==> config.mk <==
export PLATFORM = ihp-sg13g2
export DESIGN_NAME = car_lane_renderer
export DESIGN_NICKNAME = d
export VERILOG_FILES = /design/src/rtl/car_lane_renderer.sv
export SDC_FILE = /design/constraint.sdc
export NUM_CORES = 1
export LEC_CHECK = 0
export BUFFER_PORTS_ARGS = -buffer_cell sg13g2_buf_2
export CAP_MARGIN = 20
export CORE_MARGIN = 17
export CORE_UTILIZATION = 40
export CTS_CLUSTER_SIZE = 4
export DETAILED_ROUTE_END_ITERATION = 6
export GPL_TIMING_DRIVEN = 0
export PLACE_DENSITY = 0.57
export REMOVE_ABC_BUFFERS = 1
export SETUP_SLACK_MARGIN = 0.1
export SLEW_MARGIN = 20
export SYNTH_ARGS = -nofsm -noshare
export SYNTH_HDL_FRONTEND = slang
export SYNTH_SLANG_ARGS = --single-unit
export TNS_END_PERCENT = 30
==> constraint.sdc <==
create_clock -name clk -period 1.6 [get_ports clk]
set_input_delay 0.24 -clock clk [delete_from_list [all_inputs] [get_ports clk]]
set_output_delay 0.24 -clock clk [all_outputs]
set_load 0.02 [all_outputs]
==> src/rtl/car_lane_renderer.sv <==
// car_lane_renderer: draws periodic cars in stacked horizontal lanes. The
// scroll offset is latched once per frame and reduced modulo the car spacing
// by a small subtract-loop FSM. A per-pixel phase counter replaces any divider
// in the pixel path.
// Optional build macro CAR_LANE_TINT_EN: XORs the lane index into the top
// colour bits so each lane gets a different car colour.
module car_lane_renderer #(
    parameter int unsigned SCREEN_WIDTH = 640,
    parameter int unsigned CAR_SPACING  = 160,
    parameter int unsigned CAR_W        = 48,
    parameter int unsigned LANE_TOP     = 160,
    parameter int unsigned LANE_SHIFT   = 5,
    parameter int unsigned NUM_LANES    = 4,
    parameter logic [5:0]  CAR_COLOR    = 6'b110000
) (
    input  logic       clk,
    input  logic       reset,
    input  logic [9:0] h_pos,
    input  logic       frame_start,
    input  logic [9:0] pix_x,
    input  logic [9:0] pix_y,
    input  logic       video_active,
    output logic       car_px,
    output logic [5:0] rgb
);

    localparam logic [9:0] Spacing  = 10'(CAR_SPACING);
    localparam logic [9:0] CarW     = 10'(CAR_W);
    localparam logic [9:0] LaneTop  = 10'(LANE_TOP);
    localparam logic [9:0] LaneEnd  = 10'(LANE_TOP + (NUM_LANES << LANE_SHIFT));
`ifdef CAR_LANE_TINT_EN
    localparam int unsigned LaneBits = 2;
`else
    localparam int unsigned LaneBits = 1;
`endif

    // Elaboration-time guard on the configuration.
    if ((SCREEN_WIDTH % CAR_SPACING) != 0 || CAR_W >= CAR_SPACING) begin : g_bad_cfg
        $error("car_lane_renderer: invalid SCREEN_WIDTH/CAR_SPACING/CAR_W");
    end

    typedef enum logic [0:0] {StIdle, StReduce} state_e;

    state_e             r_state;
    logic   [9:0]       r_acc;
    logic   [9:0]       r_rem;
    logic   [9:0]       r_seg_ctr;

    logic   [9:0]       w_dy;
    logic   [LaneBits-1:0] w_lane;
    logic               w_in_lane;
    logic               w_dir_right;
    logic   [9:0]       w_init;
    logic   [9:0]       w_phase;
    logic   [9:0]       w_phase_nxt;
    logic               w_hit;
    logic   [5:0]       w_color;

    // Offset FSM: latch h_pos on frame_start, then subtract until below spacing.
    always_ff @(posedge clk) begin
        if (reset) begin
            r_state <= StIdle;
            r_acc   <= 10'd0;
            r_rem   <= 10'd0;
        end else begin
            case (r_state)
                StIdle: begin
                    if (frame_start) begin
                        r_acc   <= h_pos;
                        r_state <= StReduce;
                    end
                end
                StReduce: begin
                    if (frame_start) begin
                        // A new frame restarts the reduction with the fresh offset.
                        r_acc <= h_pos;
                    end else if (r_acc >= Spacing) begin
                        r_acc <= r_acc - Spacing;
                    end else begin
                        r_rem   <= r_acc;
                        r_state <= StIdle;
                    end
                end
                default: r_state <= StIdle;
            endcase
        end
    end

    // Lane decode, phase selection and colour.
    always_comb begin
        w_dy        = pix_y - LaneTop;
        w_lane      = LaneBits'(w_dy >> LANE_SHIFT);
        w_in_lane   = (pix_y >= LaneTop) && (pix_y < LaneEnd);
        w_dir_right = ~w_lane[0];
        if (w_dir_right) begin
            w_init = (r_rem == 10'd0) ? 10'd0 : Spacing - r_rem;
        end else begin
            w_init = r_rem;
        end
        w_phase     = (pix_x == 10'd0) ? w_init : r_seg_ctr;
        w_phase_nxt = (w_phase == Spacing - 10'd1) ? 10'd0 : w_phase + 10'd1;
        w_hit       = video_active && w_in_lane && (w_phase < CarW);
`ifdef CAR_LANE_TINT_EN
        w_color     = CAR_COLOR ^ {w_lane[1:0], 4'b0000};
`else
        w_color     = CAR_COLOR;
`endif
    end

    // Phase counter advances only on active pixels; outputs registered.
    always_ff @(posedge clk) begin
        if (reset) begin
            r_seg_ctr <= 10'd0;
            car_px    <= 1'b0;
            rgb       <= 6'd0;
        end else begin
            if (video_active) begin
                r_seg_ctr <= w_phase_nxt;
            end
            car_px <= w_hit;
            rgb    <= w_hit ? w_color : 6'd0;
        end
    end

endmodule

==> results of run 1 <==
final timing paths:
| check | startpoint | end | slack [ns] | cells after the start |
|---|---|---|---|---|
| setup reg to reg | r_rem[4] | r_seg_ctr[9] | 0.10 | 9 |
| setup / recovery | pix_y[5] | r_seg_ctr[9] | 0.09 | 11 |
| hold / removal | h_pos[3] | r_acc[3] | 0.19 | 3 |
| hold reg to reg | r_acc[1] | r_rem[1] | 0.29 | 2 |
area by class of cell:
| type | count | area share (%) |
|---|---|---|
| Tie cell | 36 | 5.47 |
| Inverter | 10 | 1.14 |
| Timing Repair Buffer | 75 | 13.4 |
| Sequential cell | 32 | 32.9 |
| Clock buffer | 9 | 2.73 |
| Multi-Input combinational cell | 213 | 44.4 |
logic make-up (layout without fill, tap and decap cells):
kind of cell    Yosys count  in the layout  synth area share [%]
compound gates           69             69                  16.7
xor+xnor                 11             11                  4.01
buf+inv                  34             94                  7.92
flops                    32             32                  39.3
mux                       1              1                 0.455
other cells               2             36                 0.364
simple gates            132            132                  31.2
timing repair:
action | 4_1_cts | 5_1_grt
gates resized for setup | 5 | 11
setup buffers | 10 | 9
setup endpoints to repair | 6 | 6
pin swaps | 7 | 9
metrics by stage:
| stage | hold WS [ns] | TNS [ns] | instances |
|---|---|---|---|
| 6_report | 0.195 | 0 | 375 |
| 5_1_grt | 0.165 | -0.0102 | 375 |
| 4_1_cts | 0.179 | 0 | 366 |
| 3_5_place_dp | 0.280 | -0.556 | 347 |
| 3_3_place_gp | 0.279 | -2.43 | 322 |
| 2_1_floorplan | 0.266 | -0.145 | 291 |
metal layers:
metal / share of wire [%] / wire length [µm] / vias to the layer above
Metal2: 49 / 3710 / 930
Metal4: 3.3 / 250 / 0
Metal1: - / - / 1154
Metal5: 0 / 0 / -
Metal3: 48 / 3650 / 38
worst max-delay path: cells and delay by family:
family                 cells  cell delay (ns)
AO/OA/AOI/OAI              2             0.24
XOR/XNOR                   1             0.14
buffers and inverters      4             0.53
AND/OR/NAND/NOR            4             0.47
report_power, final:
group          switching (mW)  internal, mW
combinational          0.0874        0.0632
sequential             0.0141          1.11
clock                   0.180         0.205
total                   0.282          1.38
placed cells by master, fill, tap and decap left out, types with 10 or more instances in the layout:
| cell | count |
|---|---|
| buf_2 | 36 |
| nand2_1 | 35 |
| buf_1 | 35 |
| tiehi | 32 |
| dfrbpq_1 | 30 |
| o21ai_1 | 29 |
| a21oi_1 | 28 |
| nor2_1 | 22 |
| buf_4 | 13 |
| inv_1 | 10 |
| nor3_1 | 10 |
state kept, by name, indices dropped and copies added, names as in the netlist:
register / flops
r_seg_ctr: 10
r_state: 1
r_rem: 10
rgb: 1
r_acc: 10
==> metrics.csv, run 1 <==
metric,value,unit
hold_viol,0,
final_cell_area,4780,µm²
netlist_instances,281,
arrival,1.62,ns
grt_setup_unrepaired,true,
setup.worst_path.class,primary input to flop,
ys_warn_count,1,
drv_fanout,0,
core_area,9390,µm²
grt_max_degree,9,
grt_pass1_wl,12.3,mm
min_path_type,primary input to flop,
finalWeightedCongestion,0.456,
cts_hold_buf,0,
cp.required,1.71,ns
nNetsFinal,411,
clk_pin_slew,0.04,ns
tapCellCount,0,
outcome,finished clean,
drt_first_pass_iters,4,
io_pins,41,
ir_drop,2420,µV
die-width,134,µm
die_y,134,µm
row_count,25,
multi_input_area,2120,µm²
period_needed,1.51,ns
nFillCells,593,
metal4_usage,0,%
start_util,42.5,%
cts_sinks,32,
clockRootBuffer,buf_4,
diodes,0,
setup_viol_count_final,0,
first_global_vias,2169,
clock_latency,0.22,ns
synth_commonest_cells,"nand2_1 (35), dfrbpq_1 (32), o21ai_1 (29)",
ant_nets,0,
cp_slowest_cell,buf_1,
max_freq,663,MHz
p_leak,298,nW
critPathMaxStageDelay,0.19,ns
total_power,1.66,mW
path_cells,buf_2 -> buf_1 -> buf_1 -> and3_1 -> a221oi_1 -> xnor2_1 -> o21ai_1 -> nand4_1 -> buf_1 -> nor3_2 -> nor3_2,
p_per_area,348,nW/µm²
timing.final.crit_share,94.2,%
post_drt_via_cell_ratio,5.66,
h-tree-depth,3,
finClkSkew,0.00545,ns
drtIter0Drc,132,
synth-seq-area-share,39.3,%
drc_errors,0,
wl,7.61,mm
placed_cell_area,4430,µm²
globalRouteOverflowTotal,0,
tightest_slew,0.452,ns
yosysTopAreaCell,dfrbpq_1,
use_metal2,14.3,%
numCtsBuffers,9,
pre_cts_slack,-0.177,ns
drv_cap,0,
numPortBuffers,31,
netlist_area,3990,µm²
num_vias,2122,
grt_usage,6.08,%
wire_per_inst,20.3,µm
fin_ws,0.0928,ns
synth.most_common_cell,nand2_1,
drive_above_1_share,16.8,%
avgSynthCellArea,14.2,µm²
use_metal3,10.4,%
seq_area,1570,µm²
slew_violations,0,
cp-end-kind,flop,
cts_tree,done,
antenna_found_initial,0,
area_growth,19.9,%
synth_ff_type,dfrbpq_1,
clk_path_buf_depth,2,
synth_cell_type_count,34,
dp_hpwl,5.85,mm
grt.busiest_layer,Metal2,
max_slew_margin,82.0,%
die_area,17900,µm²
worst_path_most_repeated_cell,buf_1,
utilization,50.9,%
synth_top_area_share,39.3,%
setup.worst_path.start_class,primary input,
ys_top_cells_by_area,"dfrbpq_1 (39%), o21ai_1 (6.6%), nand2_1 (6.4%)",
ys_ff_latch,32,
crit_fanout,8,
Power figures use the tool's default switching activity.
==> run 2, diff against run 1 <==
--- a/config.mk
+++ b/config.mk
@@ -14,7 +14,6 @@
 export GPL_TIMING_DRIVEN = 0
 export PLACE_DENSITY = 0.57
 export REMOVE_ABC_BUFFERS = 1
-export SETUP_SLACK_MARGIN = 0.1
 export SLEW_MARGIN = 20
 export SYNTH_ARGS = -nofsm -noshare
 export SYNTH_HDL_FRONTEND = slang
==> metrics.csv, run 2 (same netlist as run 1, synthesis figures left out) <==
metric,value,unit,change
outcome,finished clean,,
clk_path_buf_depth,2,,unchanged
finClkSkew,0.00627,ns,+0.000820 ns
tapCellCount,0,,unchanged
cp.required,1.72,ns,about the same
max_freq,654,MHz,-1.4%
drt-metal2-wl,3.76,mm,+1.2%
min_path_type,primary input to flop,,
drc_errors,0,,unchanged
io_pins,41,,unchanged
finalWeightedCongestion,0.456,,unchanged
critPathTopFamily,simple AND/OR/NAND/NOR gates,,
cts_tree,done,,
numPortBuffers,31,,unchanged
max_slew_margin,81.8,%,-0.14 points
slew_violations,0,,unchanged
fin_ws,0.0710,ns,-0.0218 ns
timing.final.crit_share,95.6,%,+1.4 points
cp-end-kind,flop,,
dr.max_layer_used,Metal4,,
critPathMaxStageDelay,0.25,ns,+0.06 ns
dp_hpwl,5.85,mm,unchanged
fin_hold_ws,0.187,ns,-0.00821 ns
drtIter0Drc,87,,-34%
setup_tns,0,ns,unchanged
post_drt_via_cell_ratio,5.80,,+2.6%
h-tree-depth,3,,unchanged
drive_above_1_share,14.7,%,-2.1 points
die-width,134,µm,unchanged
pre_cts_slack,-0.177,ns,unchanged
nNetsFinal,409,,-0.49%
cp_slowest_cell,or4_1,,
period_needed,1.53,ns,+0.0218 ns
ant_nets,0,,unchanged
core_area,9390,µm²,unchanged
worst-path-buf-inv,1,,-3
drv_fanout,0,,unchanged
row_count,25,,unchanged
drv_cap,0,,unchanged
path_cells,or4_1 -> o21ai_1 -> xor2_1 -> o21ai_1 -> nand4_1 -> buf_1 -> nor3_2 -> nor3_2,,
diodes,0,,unchanged
tightest_slew,0.456,ns,+0.00358 ns
wl,7.60,mm,-0.12%
grt_pass1_wl,12.0,mm,-1.8%
start_util,42.5,%,unchanged
wl_metal4,157,µm,-37%
crit_fanout,6,,-2
dr_wl_metal3,3.69,mm,+1.0%
grt_usage,5.98,%,-0.10 points
grt_max_degree,9,,unchanged
hold_viol,0,,unchanged
cts_hold_buf,0,,unchanged
die_y,134,µm,unchanged
final_cell_mix,"buf_1 (40), nand2_1 (35), buf_2 (33), tiehi (32)",,
placed_cell_area,4430,µm²,unchanged
p_per_area,354,nW/µm²,+1.7%
antenna_found_initial,0,,unchanged
setup.worst_path.start_class,flop,,
wire_per_inst,20.4,µm,+0.42%
globalRouteOverflowTotal,0,,unchanged
numCtsBuffers,9,,unchanged
ir_drop,4780,µV,+97%
final_common_cell,buf_1,,
arrival,1.64,ns,+0.02 ns
clock_latency,0.23,ns,about the same
cts_sinks,32,,unchanged
drt_first_pass_iters,4,,unchanged
setup.worst_path.class,flop to flop,,
num_vias,2165,,+2.0%
clk_pin_slew,0.04,ns,about the same
nFillCells,587,,-1.0%
final_cell_area,4720,µm²,-1.3%
setup_viol_count_final,0,,unchanged
clockRootBuffer,buf_4,,
p_leak,303,nW,+1.7%
area_growth,18.3,%,
die_area,17900,µm²,unchanged
first_global_vias,2126,,-2.0%
biggestRegsByFlops,"r_acc x10, r_rem x10, r_seg_ctr x10",,
[run 2: cell types whose count changed in the layout (fill, tap and decap cells not counted)]
cell	before	now
buf_1	35	40
buf_4	13	9
buf_2	36	33
dfrbpq_1	30	29
dfrbpq_2	2	3
nand2b_1	5	6
nand2b_2	1	0
nor4_1	3	4
nor4_2	7	6
[run 2: path summary, 6_finish.rpt]
kind	start	to	slack (ns)	cells after the start
hold reg to reg	r_acc[3]	r_rem[3]	0.29	2
setup reg to reg	r_rem[3]	r_seg_ctr[9]	0.07	8
setup / recovery	r_rem[3]	r_seg_ctr[9]	0.07	8
hold / removal	h_pos[3]	r_acc[3]	0.19	3
[run 2: layer usage]
layer	global-route usage, %	vias up
Metal5	0	-
Metal2	13.9	981
Metal1	-	1150
Metal3	10.3	34
Metal4	0	0
[run 2: final cells by class]
class                      count  area [µm²]  share of cell area (%)
sequential                    32        1570                    33.4
clock buffer                   9         131                    2.77
inverter                      10        54.4                    1.15
timing repair buffer          73         590                    12.5
multi-input combinational    213        2110                    44.7
tie                           36         261                    5.54
[run 2: worst reg2reg max path, stage delays in order (launching register included)]
cell      delay [ns]
dfrbpq_2        0.20
or4_1           0.25
o21ai_1         0.17
xor2_1          0.14
o21ai_1         0.20
nand4_1         0.21
buf_1           0.12
nor3_2          0.08
nor3_2          0.05
[run 2: what timing repair did]
item                                    CTS  global route
gates cloned                              0             0
setup buffers                             3            15
pin swaps                                 2             7
endpoints found under the setup margin    3             6
endpoints found under the hold margin     0             0
resized for setup                         1             6
[run 2: stage by stage]
step,utilization (%),power [mW],instances
2_1_floorplan,-,1.21,291
3_3_place_gp,45.3,1.27,322
3_5_place_dp,47.2,1.28,347
4_1_cts,48.9,1.67,359
5_1_grt,50.2,1.74,373
6_report,50.2,1.67,373
[run 2: report_power, final]
part	switching [mW]	total, mW	internal [mW]
registers	0.0152	1.13	1.11
logic	0.0863	0.148	0.0615
clock network	0.187	0.393	0.205
==> run 3, diff against run 2 <==
--- a/config.mk
+++ b/config.mk
@@ -13,7 +13,6 @@
 export DETAILED_ROUTE_END_ITERATION = 6
 export GPL_TIMING_DRIVEN = 0
 export PLACE_DENSITY = 0.57
-export REMOVE_ABC_BUFFERS = 1
 export SLEW_MARGIN = 20
 export SYNTH_ARGS = -nofsm -noshare
 export SYNTH_HDL_FRONTEND = slang
==> metrics.csv, run 3 (same netlist as run 1, synthesis figures left out) <==
metric,value,unit,change
area_growth,22.7,%,
total_power,1.69,mW,+1.1%
wl_metal4,239,µm,+52%
worst-path-buf-inv,3,,+2
cts_tree,done,,
setup.worst_path.start_class,flop,,
outcome,finished with violations,,
core_area,9390,µm²,unchanged
pwr-share-seq,66.9,%,-0.7 points
drt-metal2-wl,4.23,mm,+13%
grt_usage,6.62,%,+0.64 points
setup_viol_count_final,1,,+1
cp-end-kind,flop,,
slew_violations,0,,unchanged
nNetsFinal,420,,+2.7%
biggestRegsByFlops,"r_acc x10, r_rem x10, r_seg_ctr x10",,
tapCellCount,0,,unchanged
drive_above_1_share,16.1,%,+1.4 points
crit_fanout,4,,-2
p_per_area,345,nW/µm²,-2.6%
pwr-share-comb,9.4,%,+0.5 points
final_cell_area,4890,µm²,+3.7%
diodes,0,,unchanged
wire_per_inst,21.5,µm,+5.5%
max_slew_margin,90.5,%,+8.7 points
worstHoldStart,h_pos[1],,
globalRouteOverflowTotal,0,,unchanged
numPortBuffers,28,,-9.7%
use_metal3,10.9,%,+0.52 points
clk_path_buf_depth,2,,unchanged
swShare,17.8,%,+0.50 points
dp_cells,361,,+4.0%
die_area,17900,µm²,unchanged
antenna_found_initial,0,,unchanged
grt_max_degree,9,,unchanged
first_global_vias,2216,,+4.2%
cp.required,1.70,ns,-0.02 ns
min_path_type,primary input to flop,,
setup.worst_path.class,flop to flop,,
dr_wl_metal3,3.79,mm,+2.7%
placed_cell_area,4620,µm²,+4.1%
grt.busiest_layer,Metal2,,
switchingPower,0.300,mW,+4.0%
worst_r2r_startpoint,r_rem[1],,
use_metal2,16.2,%,+2.3 points
hold_depth,3,,unchanged
tightest_slew,0.238,ns,-0.218 ns
cts_sinks,32,,unchanged
utilization,52.1,%,+1.9 points
fin_ws,-0.0138,ns,-0.0848 ns
drv_cap,0,,unchanged
r2r_setup_slack,-0.01,ns,-0.08 ns
numCtsBuffers,9,,unchanged
rr_endpoint,r_seg_ctr[8],,
io_pins,41,,unchanged
drt_first_pass_iters,4,,unchanged
drv_fanout,0,,unchanged
grt_setup_unrepaired,true,,
start_util,42.5,%,unchanged
critPathMaxStageDelay,0.24,ns,about the same
grt_pass1_wl,13.1,mm,+8.9%
die-width,134,µm,unchanged
drc_errors,0,,unchanged
finalWeightedCongestion,0.471,,+3.3%
arrival,1.72,ns,+0.08 ns
max_freq,620,MHz,-5.3%
num_vias,2184,,+0.88%
final_cell_mix,"buf_1 (44), nand2_1 (35), buf_2 (33), tiehi (32)",,
finClkSkew,0.00332,ns,-0.00295 ns
period_needed,1.61,ns,+0.0848 ns
path_cells,buf_16 -> or4_1 -> buf_8 -> o21ai_1 -> xor2_1 -> o21ai_1 -> buf_2 -> nand3_1 -> xor2_1 -> a21oi_1,,
h-tree-depth,3,,unchanged
ant_nets,0,,unchanged
die_y,134,µm,unchanged
final_common_cell,buf_1,,
fin_hold_ws,0.189,ns,+0.00220 ns
setup_tns,-0.0138,ns,-0.0138 ns
stdcell_count,384,,+2.9%
intPower,1.39,mW,+0.46%
row_count,25,,unchanged
clk_pin_slew,0.04,ns,about the same
metal4_usage,0,%,unchanged
pre_cts_slack,-0.242,ns,-0.0648 ns
dp_hpwl,6.40,mm,+9.4%
r2r_cells,10,,+2
timing.final.crit_share,101,%,+5.3 points
clock_latency,0.22,ns,about the same
cp_slowest_cell,or4_1,,
critPathTopFamily,compound AO/OA/AOI/OAI gates,,
drtIter0Drc,133,,+53%
violations,negative setup slack,,
min_to,r_acc[1],,
p_leak,295,nW,-2.4%
ir_drop,6960,µV,+46%
clockRootBuffer,buf_4,,
cp.depth,10,,+2
hold_viol,0,,unchanged
clockPowerShare,23.7,%,+0.2 points
wl,8.26,mm,+8.6%
post_drt_via_cell_ratio,5.69,,-2.0%
==> run 3: changes by cell type in the layout (fill, tap and decap cells not counted) <==
cell / change
buf_8: +2
buf_4: +4
buf_16: +1
nor3_2: -1
nor3_1: +1
nor2_1: -1
buf_1: +4
nor2_2: +1
==> run 3: cell type report <==
cell class	count	area [µm²]
Timing Repair Buffer	62	577
Clock buffer	9	131
Sequential cell	32	1570
Inverter	10	54.4
Buffer	22	192
Fill cell	587	4500
Multi-Input combinational cell	213	2100
Tie cell	36	261
==> run 3: power groups by stage <==
stage	registers, mW	clock network, mW	logic [mW]
6_report	1.13	0.400	0.159
5_1_grt	1.13	0.450	0.180
4_1_cts	1.13	0.416	0.155
3_5_place_dp	1.14	0	0.153
3_3_place_gp	1.14	0	0.143
2_1_floorplan	1.14	0	0.0997
==> run 3: per-layer routing <==
metal	part of all wire, %	vias up
Metal2	51	963
Metal4	2.9	0
Metal3	46	49
Metal5	0	-
Metal1	-	1172
==> run 3: worst max path at each step <==
| stage | from | to | slack (ns) |
|---|---|---|---|
| floorplan | r_rem[1] | r_seg_ctr[9] | 0.17 |
| global placement | pix_x[2] | r_seg_ctr[9] | -0.05 |
| detailed placement | pix_x[8] | r_seg_ctr[9] | -0.24 |
| CTS | r_rem[1] | r_seg_ctr[8] | 0.01 |
| global route | r_rem[1] | r_seg_ctr[8] | -0.12 |
| finish | r_rem[1] | r_seg_ctr[8] | -0.01 |
==> run 3: what timing repair did <==
item	CTS	global route
hold buffers	0	0
pin swaps	6	12
hold endpoints to repair	0	0
setup buffers	11	5
gates resized for setup	7	8
setup endpoints to repair	6	6
==> run 3: tightest hold or removal path, cell delays in order <==
cell     delay (ns)
buf_2          0.06
nand2_1        0.03
a21oi_1        0.05
